===== config.mk =====
export PLATFORM = ihp-sg13g2
export DESIGN_NAME = ntt_stage_ctrl
export DESIGN_NICKNAME = d
export VERILOG_FILES = /design/src/rtl/ntt_stage_ctrl.sv
export SDC_FILE = /design/constraint.sdc
export NUM_CORES = 1
export LEC_CHECK = 0
export ABC_AREA = 0
export BUFFER_PORTS_ARGS = -buffer_cell sg13g2_buf_2
export CAP_MARGIN = 20
export CELL_PAD_IN_SITES_DETAIL_PLACEMENT = 2
export CELL_PAD_IN_SITES_GLOBAL_PLACEMENT = 2
export CORE_MARGIN = 24
export CORE_UTILIZATION = 42
export DETAILED_ROUTE_END_ITERATION = 12
export GPL_TIMING_DRIVEN = 0
export PLACE_DENSITY = 0.81
export SLEW_MARGIN = 25
export SYNTH_ARGS = -nofsm -noshare
export SYNTH_HDL_FRONTEND = slang
export SYNTH_SLANG_ARGS = --single-unit

===== constraint.sdc =====
create_clock -name clk -period 1.7 [get_ports clk]
set_input_delay 0.51 -clock clk [delete_from_list [all_inputs] [get_ports clk]]
set_output_delay 0.51 -clock clk [all_outputs]
set_load 0.05 [all_outputs]

===== src/rtl/ntt_stage_ctrl.sv =====
// ntt_stage_ctrl: per-stage butterfly pair address sequencer with latency-matched in-place write-back
module ntt_stage_ctrl #(
  parameter int N = 512,
  parameter int LOGN = 9,
  parameter int RD_LAT = 1,
  parameter int PE_LAT = 6
) (
  input  logic            clk,
  input  logic            rst,
  input  logic            start,
  input  logic            sel_ntt,
  input  logic [3:0]      stage,
  output logic            busy,
  output logic            done,
  output logic            err,
  output logic            pe_sel_ntt,
  output logic            rd_en,
  output logic [LOGN-1:0] ra_u,
  output logic [LOGN-1:0] ra_v,
  output logic            we,
  output logic [LOGN-1:0] wa_u,
  output logic [LOGN-1:0] wa_v
);
  localparam int D = RD_LAT + PE_LAT;
  localparam logic [LOGN-2:0] LAST = (LOGN-1)'(N/2 - 1);
  localparam logic [LOGN-2:0] DLAST = (LOGN-1)'(D - 1);
  localparam logic [3:0] SMAX = 4'(LOGN - 1);
  typedef enum logic [1:0] {IDLE, ISSUE, DRAIN, FIN} state_t;
  state_t st;
  logic [LOGN-2:0] i, pi;
  logic [3:0] bl, bs, pb;
  logic [LOGN-1:0] span, mask, ext, nu;
  logic [D-1:0] pv;
  logic [LOGN-1:0] pu [D];
  logic [LOGN-1:0] pw [D];
  // address of the next pair: insert a zero at bit b of the pair index
  always_comb begin
    bs = sel_ntt ? stage : SMAX - stage;
    pi = (st == ISSUE) ? i + 1'b1 : '0;
    pb = (st == ISSUE) ? bl : bs;
    span = LOGN'(1) << pb;
    mask = span - 1'b1;
    ext = {1'b0, pi};
    nu = ((ext & ~mask) << 1) | (ext & mask);
  end
  always_ff @(posedge clk) begin
    if (rst) begin
      st <= IDLE;
      i <= '0;
      bl <= '0;
      busy <= 1'b0;
      done <= 1'b0;
      err <= 1'b0;
      pe_sel_ntt <= 1'b0;
      rd_en <= 1'b0;
      ra_u <= '0;
      ra_v <= '0;
    end else begin
      done <= 1'b0;
      err <= 1'b0;
      case (st)
        ISSUE: begin
          if (i == LAST) begin
            st <= DRAIN;
            rd_en <= 1'b0;
            i <= '0;
          end else begin
            i <= pi;
            ra_u <= nu;
            ra_v <= nu | span;
          end
        end
        DRAIN: begin
          if (i == DLAST) begin
            st <= FIN;
            done <= 1'b1;
          end else begin
            i <= i + 1'b1;
          end
        end
        default: begin
          // FIN also accepts a start so consecutive stages run without a gap
          st <= IDLE;
          busy <= 1'b0;
          if (start && stage > SMAX) begin
            err <= 1'b1;
          end else if (start) begin
            st <= ISSUE;
            busy <= 1'b1;
            rd_en <= 1'b1;
            i <= '0;
            bl <= bs;
            pe_sel_ntt <= sel_ntt;
            ra_u <= nu;
            ra_v <= nu | span;
          end
        end
      endcase
    end
  end
  always_ff @(posedge clk) begin
    if (rst) begin
      pv <= '0;
      for (int k = 0; k < D; k++) begin
        pu[k] <= '0;
        pw[k] <= '0;
      end
    end else begin
      pv <= {pv[D-2:0], rd_en};
      pu[0] <= ra_u;
      pw[0] <= ra_v;
      for (int k = 1; k < D; k++) begin
        pu[k] <= pu[k-1];
        pw[k] <= pw[k-1];
      end
    end
  end
  assign we = pv[D-1];
  assign wa_u = pu[D-1];
  assign wa_v = pw[D-1];
endmodule


==> reports/results.ini, run 1 <==
[detailed_routing]
vias=4608
drt-wirelength-per-cell_um=26.1
drtPass1Iterations=4
drtIter0Drc=240
totalWireLength_um=23700
via_density=5.06
route.antenna.remaining_nets=0
post-route-drc-count=0

[floorplan]
fp-row-count=44
starting_density_of_the_core_pct=43.5
coreArea_um2=28500
i_o_pins=50
die_y_um=220
die_x_um=220
die_outline_area_um2=48300
taps=0

[clocking]
cts.hold.buffers_added=0
numCtsBuffers=49
clock-sinks=170
clk_pin_slew_worst_paths_ps=30
insertion_delay_ps=380
clockBufferDepth=3
htree_levels=5
cts_tree=built
cts_root_buf=sg13g2_buf_8

[yosys]
yosys-top-cells-area=sg13g2_dfrbpq_1 67%, sg13g2_nor2b_1 10%, sg13g2_a21oi_1 2.7%
syn_area_per_cell_um2=20.9
post_synth_num_cell_types=34
sequential_fraction_of_the_synthesis_area_pct=67.2
synth_largest_type_area_fraction_pct=67.2
synth.largest_area_cell=sg13g2_dfrbpq_1
syn-instance-count=592
ys_warn_count=1
syn_area_um2=12400
postSynthRegisterBits=170

[outcome]
status=finished with violations
violations=fanout limit

[critical_path]
worst_setup_path_start_kind=register
worst-r2r-cell-count=12
critPathRequiredTime_ps=1940
r2r_setup_slack_ps=70
worst_r2r_endpoint=ra_u[5]
reg2reg_from=i[1]
timing.critical_path.to_type=register
cp.arrival_ps=1880
cp_max_fo=8
endpoint=ra_u[5]
crit_path_start=i[1]
setup.worst_path.class=register to register

[place]
replace_congestion=0.499
placement.io_buffers=46
pre_cts_ws_ps=-530
dp_hpwl_um=17200

[power]
clockPowerShare_pct=40.5
power.switching_mw=1.66
power.density_cell_area_nw_per_um2=637
p_int_mw=8.49
part_of_the_power_in_registers_pct=54.6
vdd_ir_drop_max_v=0.00783
sw_ratio_pct=16.3
p_leak_nw=867
p_comb_share_pct=4.8
fin_total_pwr_mw=10.1

[job]
number_of_violations_of_the_max_capacitance_limit=0

[timing]
period_needed_ps=1630
setup-violations-final=0
finalHoldViolCount=0
worst_slew_margin_rel_pct=88.1
max_clock_freq_mhz=612
final_layout_worst_hold_slack_ps=246
maxSlewViolCount=0
worstMarginPinSlew_ps=298
final_clock_skew_ps=17.2
setup_slack_ps=65.8
finalCritPeriodShare_pct=96.1
fanout_violations=1

[global_routing]
grt-ovfl-total=0
gr-usage-all-layers_pct=6.73
largest_net_degree_at_the_start_of_global_routing=17
first_global_vias=5016
grt_antenna_before_repair=0
grt_first_pass_wirelength_um=36800

[cells_and_area]
fillers=1660
regArea_um2=8330
layout-area-overhead-vs-synth_pct=28.6
layout.nets=910
layout-drive-gt1-share_pct=14.1
antenna_cells_inserted=0
mostFrequentLayoutCells=170 x sg13g2_dfrbpq_1, 170 x sg13g2_tiehi, 140 x sg13g2_nor2b_1
multi_input_area_um2=3440

[hold_path]
hp-start=pu[1][0]
worst_hold_path_type=register to register

==> area by class of cell <==
cell class / instances / share of cell area [%]
buffer: 45 / 3.33
clock buffer: 49 / 9.44
clock inverter: 10 / 0.342
inverter: 9 / 0.490
multi-input combinational: 367 / 21.6
sequential: 170 / 52.3
tie: 170 / 7.74
timing repair buffer: 90 / 4.77
==> worst max-delay path, stage by stage (launching register included) <==
cell and delay, ps:
sg13g2_dfrbpq_1 190, sg13g2_buf_8 80, sg13g2_buf_2 120, sg13g2_nand4_1 180, sg13g2_nor2_1 150, sg13g2_nand3_1 140, sg13g2_buf_4 120, sg13g2_nand3_1 60
sg13g2_buf_8 100, sg13g2_buf_16 70, sg13g2_buf_2 140, sg13g2_a22oi_1 100, sg13g2_nor2_1 70
==> cell families after synthesis <==
kind of cell / share of synthesized area [%]
buf+inv: 4.91
xor+xnor: 1.05
mux: 0.586
compound gates: 6.39
other cells: 0.0586
simple gates: 19.8
flops: 67.2
==> power groups by stage <==
stage          Sequential (mW)  Clock, mW  Combinational [mW]
2_1_floorplan             5.63          0               0.281
3_3_place_gp              5.59          0               0.436
3_5_place_dp              5.59          0               0.474
4_1_cts                   5.55       4.18               0.479
5_1_grt                   5.55       4.38               0.539
6_report                  5.55       4.11               0.489
==> cells in the mapped netlist, drive strengths merged <==
master    n
xor2      1
nand2    23
o21ai    36
and4      1
and2     10
a21o      3
inv       9
or2       2
dfrbpq  170
a22oi     3
mux2      4
tiehi     1
buf      45
nand3    10
or3       4
or4       1
nor2     38
nor3     16
xnor2     8
a221oi    3
nand2b   10
nor4      8
nor2b   140
a21oi    38
and3      3
nand4     5
==> state kept, by name (all words and copies together) (netlist names), 2 cells and up <==
signal,cells
bl,4
st,2
ra_u,9
pv,7
pu,63
pw,63
i,8
ra_v,9
==> layer usage <==
layer   track usage [%]  vias up  routed length (um)
Metal1                -     2521                   -
Metal2             19.8     2019               15200
Metal3             8.36       68                8010
Metal4            0.110        0                 557
Metal5                0        -                   0
==> per-stage QoR <==
stage / std cells / area [um^2] / TNS, ps / util, %
4_1_cts: 904 / 15900 / 0 / 55.7
5_1_grt: 910 / 15900 / -285 / 55.9
3_5_place_dp: 844 / 14300 / -10660 / 50.2
6_report: 910 / 15900 / 0 / 55.9
2_1_floorplan: 761 / 13600 / 0 / -
3_3_place_gp: 807 / 14000 / -18.1 / 49.2
==> timing repair <==
action                                  in CTS  in global routing
setup buffers                                1                  6
pin swaps                                    1                  5
gates resized for setup                      2                  3
endpoints found under the setup margin      15                 22
==> worst min-delay path by stage <==
stage | end | slack [ps] | cells after the start
2_1_floorplan | pu[1][0] | 250 | 1
3_3_place_gp | pw[2][6] | 250 | 1
3_5_place_dp | pu[6][5] | 250 | 1
4_1_cts | pw[1][2] | 230 | 1
5_1_grt | pv[6] | 200 | 1
6_report | pu[2][0] | 250 | 1
Power figures use the tool's default switching activity.
==> inputs of run 2 (changes only) <==
- CORE_UTILIZATION: 42 -> 46
- MAX_ROUTING_LAYER: not set -> Metal4
- PLACE_DENSITY: 0.81 -> 0.87
- clock period: 1.7 -> 2.1 ns (I/O delays scaled with it)
==> reports/results.ini, run 2 (synthesis results as in run 1) <==
[outcome]
status=finished with violations
violations=fanout limit

[timing]
setup_slack_ps=181  ; +116 ps
period_needed_ps=1920
maxSlewViolCount=0  ; unchanged
setup-violations-final=0  ; unchanged
worst_slew_margin_rel_pct=86.6  ; -1.6 points
finalCritPeriodShare_pct=91.4
fanout_violations=1  ; unchanged
grt_setup_unrepaired=no
finalHoldViolCount=0  ; unchanged
final.setup.tns_ps=0  ; unchanged
max_clock_freq_mhz=521
worstMarginPinSlew_ps=337  ; +38.9 ps
final_clock_skew_ps=21.3  ; +4.03 ps

[clocking]
post_cts_resized=0  ; -2
insertion_delay_ps=380  ; about the same
cts_setup_buffers=0  ; -1
clk_pin_slew_worst_paths_ps=30  ; about the same
cts_tree=built
clock-sinks=170  ; unchanged
clockBufferDepth=3  ; unchanged
cts_root_buf=sg13g2_buf_8
cts.hold.buffers_added=0  ; unchanged
numCtsBuffers=49  ; unchanged
htree_levels=5  ; unchanged

[detailed_routing]
post-route-drc-count=0  ; unchanged
totalWireLength_um=27300  ; +15%
drtIter0Drc=276  ; +15%
drtPass1Iterations=4  ; unchanged
vias=4883  ; +6.0%
route.antenna.remaining_nets=0  ; unchanged
wirelength_metal2_um=17400  ; +15%
drt-wirelength-per-cell_um=30.2  ; +16%
via_density=5.41  ; +6.8%
routed-wl-metal3_um=9180  ; +15%
metal4RoutedLength_um=705  ; +27%

[critical_path]
crit_path_start=stage[3]
r2r_setup_slack_ps=270  ; +200 ps
reg2reg_from=i[1]
setup.worst_path.class=input port to register
cp_max_fo=8  ; unchanged
worst-r2r-cell-count=11  ; -1
timing.critical_path.to_type=register
critPathRequiredTime_ps=2330  ; +390 ps
cp.arrival_ps=2150  ; +270 ps
worst_r2r_endpoint=ra_u[2]
worst_setup_path_start_kind=input port

[global_routing]
grt_first_pass_wirelength_um=42000  ; +14%
largest_net_degree_at_the_start_of_global_routing=17  ; unchanged
first_global_vias=5485  ; +9.4%
grt-ovfl-total=0  ; unchanged
gr-usage-all-layers_pct=11.5  ; +4.8 points
grt_antenna_before_repair=0  ; unchanged

[cells_and_area]
layout.nets=903  ; -0.77%
post-route-util_pct=61.0  ; +5.1 points
antenna_cells_inserted=0  ; unchanged
top_regs=pu x63, pw x63
layout-drive-gt1-share_pct=13.4  ; -0.67 points
mostFrequentLayoutCells=170 x sg13g2_dfrbpq_1, 170 x sg13g2_tiehi, 140 x sg13g2_nor2b_1
layout-area-overhead-vs-synth_pct=28.0

[floorplan]
starting_density_of_the_core_pct=47.7  ; +4.2 points
die_y_um=212  ; -3.5%
fp-row-count=42  ; -4.5%
coreArea_um2=26000  ; -8.8%
die_outline_area_um2=45000  ; -6.8%
i_o_pins=50  ; unchanged
taps=0  ; unchanged
die_x_um=212  ; -3.5%

[job]
number_of_violations_of_the_max_capacitance_limit=0  ; unchanged

[place]
dp_hpwl_um=17400  ; +1.4%
placement.io_buffers=46  ; unchanged
replace_congestion=0.611  ; +22%
pre_cts_ws_ps=-202  ; +328 ps

[power]
power.density_cell_area_nw_per_um2=524  ; -18%
vdd_ir_drop_max_v=0.0113  ; +44%
p_leak_nw=722  ; -17%
fin_total_pwr_mw=8.31  ; -18%

[hold_path]
hp-start=pu[2][4]
whs_endpoint=pu[3][4]
whs_path_depth=1  ; unchanged
worst_hold_path_type=register to register

==> run 2: cell count changes in the layout (fill, tap and decap cells not counted), sizes merged <==
| cell | change |
|---|---|
| buf | -7 |
==> run 2: layer usage <==
| layer | global-route usage [%] | vias up | share of wire [%] |
|---|---|---|---|
| Metal1 | - | 2521 | - |
| Metal2 | 24.4 | 2286 | 64 |
| Metal3 | 10.2 | 76 | 34 |
| Metal4 | 0.146 | 0 | 2.6 |
| Metal5 | - | - | 0 |
==> run 2: stage by stage <==
stage	hold WS, ps	area [um^2]	cells
finish	241	15900	903
global route	204	15900	903
CTS	237	15900	903
detailed placement	251	14300	844
global placement	247	14000	807
floorplan	246	13600	761
==> run 2: worst max path at each step <==
stage,slack (ps),depth (start not counted),to
6_report,180,11,ra_u[2]
3_3_place_gp,270,8,ra_v[0]
2_1_floorplan,500,9,ra_u[5]
3_5_place_dp,-200,11,ra_u[5]
4_1_cts,170,11,ra_u[2]
5_1_grt,40,11,ra_u[2]
==> run 2: report_power, final <==
group | total (mW) | internal (mW) | switching [mW]
Sequential | 4.49 | 4.47 | 0.0241
Clock | 3.41 | 2.28 | 1.13
Combinational | 0.408 | 0.133 | 0.275
Total | 8.31 | 6.87 | 1.43
==> run 2: area by class of cell <==
class	count	area, um^2
fill	1439	10100
multi-input combinational	367	3440
timing repair buffer	83	686
sequential	170	8330
buffer	45	530
clock buffer	49	1500
tie	170	1230
clock inverter	10	54.4
inverter	9	78.0
==> run 2: worst max-delay path, cell delays in order <==
cell and delay, ps:
sg13g2_buf_8 50, sg13g2_buf_1 270, sg13g2_inv_16 60, sg13g2_o21ai_1 250, sg13g2_nand3_1 200, sg13g2_nand3_1 100
sg13g2_buf_8 110, sg13g2_buf_16 70, sg13g2_buf_1 190, sg13g2_nand2_1 110, sg13g2_a21oi_1 100
==> inputs of run 3 (changes only) <==
- ABC_AREA: 0 -> 1
- CORE_UTILIZATION: 46 -> 45
- PLACE_DENSITY: 0.87 -> 0.88
==> reports/results.ini, run 3 <==
[outcome]
violations=fanout limit
status=finished with violations

[clocking]
clockBufferDepth=3  ; unchanged
htree_levels=5  ; unchanged
cts.hold.buffers_added=0  ; unchanged
cts_setup_buffers=0  ; unchanged
clk_pin_slew_worst_paths_ps=30  ; about the same
post_cts_resized=0  ; unchanged
cts_root_buf=sg13g2_buf_8
numCtsBuffers=49  ; unchanged
clock-sinks=170  ; unchanged
cts_tree=built
insertion_delay_ps=370  ; about the same

[global_routing]
largest_net_degree_at_the_start_of_global_routing=17  ; unchanged
gr-max-usage-layer=Metal2
grt_util_metal4_pct=0.164  ; +0.018 points
grt_first_pass_wirelength_um=36800  ; -12%
grt_antenna_before_repair=0  ; unchanged
gr-usage-all-layers_pct=10.6  ; -0.90 points
grt.metal3_usage_pct=9.85  ; -0.37 points
routing_usage_on_metal2_pct=21.9  ; -2.5 points
first_global_vias=4846  ; -12%
grt-ovfl-total=0  ; unchanged

[floorplan]
starting_density_of_the_core_pct=46.6  ; -1.1 points
taps=0  ; unchanged
die_outline_area_um2=43300  ; -3.7%
die_x_um=208  ; -1.9%
coreArea_um2=24800  ; -4.7%
i_o_pins=50  ; unchanged
die_y_um=208  ; -1.9%
fp-row-count=41  ; -2.4%

[timing]
final_clock_skew_ps=6.35  ; -14.9 ps
setup-violations-final=0  ; unchanged
max_clock_freq_mhz=540  ; +3.7%
finalCritPeriodShare_pct=88.1  ; -3.2 points
worst_slew_margin_rel_pct=86.4  ; -0.20 points
worstMarginPinSlew_ps=342  ; +4.96 ps
finalHoldViolCount=0  ; unchanged
setup_slack_ps=249  ; +67.6 ps
period_needed_ps=1850  ; -67.6 ps
grt_setup_unrepaired=no
fanout_violations=1  ; unchanged
maxSlewViolCount=0  ; unchanged

[power]
clockPowerShare_pct=40.0  ; -1.0 points
power.density_cell_area_nw_per_um2=561  ; +7.0%
power.switching_mw=1.43  ; about the same
p_int_mw=6.93  ; +0.82%
vdd_ir_drop_max_v=0.0251  ; +120%
p_leak_nw=694  ; -4.0%
sw_ratio_pct=17.1  ; -0.12 points
p_comb_share_pct=5.4  ; +0.5 points
fin_total_pwr_mw=8.36  ; +0.67%
part_of_the_power_in_registers_pct=54.5  ; +0.4 points

[yosys]
syn_area_um2=11500  ; -6.8%
ys_warn_count=1  ; unchanged
yosys-top-cells-count=170 x sg13g2_dfrbpq_1, 136 x sg13g2_nor2b_1, 74 x sg13g2_nand2_1
post_synth_num_cell_types=26  ; -24%
yosys_most_used_dff=sg13g2_dfrbpq_1
synth_largest_type_area_fraction_pct=72.2  ; +4.9 points
synth.largest_area_cell=sg13g2_dfrbpq_1
postSynthRegisterBits=170  ; unchanged
yosys-top-cells-area=sg13g2_dfrbpq_1 72%, sg13g2_nor2b_1 11%, sg13g2_nand2_1 4.7%
syn_area_per_cell_um2=21.2  ; +1.2%
post-synth-top-count-cell=sg13g2_dfrbpq_1
syn-instance-count=545  ; -7.9%
sequential_fraction_of_the_synthesis_area_pct=72.2  ; +4.9 points

[critical_path]
cp.arrival_ps=2100  ; -50 ps
crit_slowest_cell=sg13g2_nand4_1
critical_path_buf_inv_count=4  ; -2
critPathRequiredTime_ps=2350  ; +20 ps
cp_max_fo=8  ; unchanged
critical-path-top-cell-by-count=sg13g2_nor2_2
timing.critical_path.to_type=register
setup.worst_path.class=register to register
worst_setup_path_start_kind=register
path_cells=inv_1 > nor3_2 > nand4_1 > nor2_2 > nor2_2 > inv_4 > nand2_2 > buf_8 > buf_1 > o21ai_1 > nor2_1 > nor2_2
critPathMaxStageDelay_ps=280  ; about the same
critPathTopFamily=simple AND/OR/NAND/NOR gates

[cells_and_area]
mostFrequentLayoutCells=170 x sg13g2_dfrbpq_1, 170 x sg13g2_tiehi, 136 x sg13g2_nor2b_1
layout-drive-gt1-share_pct=13.7  ; +0.26 points
fillers=1385  ; -3.8%
layout-area-overhead-vs-synth_pct=29.2
antenna_cells_inserted=0  ; unchanged
post-route-util_pct=60.2  ; -0.81 points
top_regs=pu x63, pw x63
layout.nets=842  ; -6.8%
final-instance-count-excl-fill=842  ; -6.8%

[place]
replace_congestion=0.620  ; +1.4%
dpl.cell_count=783  ; -7.2%
dp_hpwl_um=15600  ; -11%
placement.io_buffers=49  ; +6.5%
pre_cts_ws_ps=-92.6  ; +110 ps

[detailed_routing]
vias=4233  ; -13%
post-route-drc-count=0  ; unchanged
drtIter0Drc=168  ; -39%
drt-wirelength-per-cell_um=28.2  ; -6.8%
totalWireLength_um=23700  ; -13%
route.antenna.remaining_nets=0  ; unchanged
drtPass1Iterations=4  ; unchanged
via_density=5.03  ; -7.0%

[job]
number_of_violations_of_the_max_capacitance_limit=0  ; unchanged

[hold_path]
worst_hold_path_type=register to register

## run 3: cell types whose count changed in the layout (fill, tap and decap cells not counted), moves of 5 or more
| cell | before | now |
|---|---|---|
| sg13g2_o21ai_1 | 36 | 12 |
| sg13g2_a21oi_1 | 37 | 28 |
| sg13g2_nor3_1 | 12 | 4 |
| sg13g2_nor4_1 | 7 | 1 |
| sg13g2_nand2_1 | 23 | 74 |
| sg13g2_nor2_1 | 38 | 25 |
| sg13g2_buf_1 | 63 | 37 |
| sg13g2_and2_1 | 10 | 5 |
| sg13g2_buf_8 | 41 | 34 |
| sg13g2_inv_1 | 18 | 30 |
## run 3: cell type report
type	count	area [um^2]	share of cell area, %
Sequential cell	170	8330	55.8
Timing Repair Buffer	69	590	3.95
Inverter	24	142	0.949
Buffer	19	156	1.05
Multi-Input combinational cell	331	2910	19.5
Clock buffer	49	1500	10.1
Clock inverter	10	54.4	0.365
Tie cell	170	1230	8.27
## run 3: logic make-up (layout without fill, tap and decap cells)
group	Yosys count	in the layout	synth area share, %
AND/OR/NAND/NOR	282	282	20.9
flip-flops	170	170	72.2
AO/OA/AOI/OAI	43	43	3.52
buffers and inverters	43	171	2.58
XOR/XNOR	6	6	0.755
other	1	170	0.0629
## run 3: worst paths after layout
path / start / endpoint / slack (ps) / cells after the start
setup / recovery: i[2] / ra_v[4] / 250 / 12
hold / removal: pu[3][3] / pu[4][3] / 260 / 1
setup reg to reg: i[2] / ra_v[4] / 250 / 12
hold reg to reg: pu[3][3] / pu[4][3] / 260 / 1
## run 3: power groups by stage
stage               sequential (mW)  clock, mW  combinational, mW
floorplan                      4.66          0              0.231
CTS                            4.56       3.39              0.445
finish                         4.56       3.35              0.455
global route                   4.57       3.54              0.504
detailed placement             4.60          0              0.435
global placement               4.59          0              0.408
## run 3: per-stage QoR
stage               setup TNS [ps]  hold WS, ps  instance area (um^2)
floorplan                        0          246                 12800
global placement                 0          247                 13200
detailed placement            -448          250                 13400
CTS                              0          253                 14900
global route                     0          257                 14900
finish                           0          255                 14900
## run 3: worst reg2reg max path, delay by kind of cell (launching register included)
family | cells | stage delay, ps
buffers and inverters | 4 | 440
and+or+nand+nor | 7 | 970
AOI/OAI and AO/OA | 1 | 80
DFF | 1 | 230
## run 3: per-layer routing
metal | part of all wire (%) | wire (um) | up-vias
Metal5 | 0 | 0 | -
Metal4 | 1.7 | 414 | 0
Metal3 | 36 | 8480 | 55
Metal2 | 63 | 14800 | 1908
Metal1 | - | - | 2270
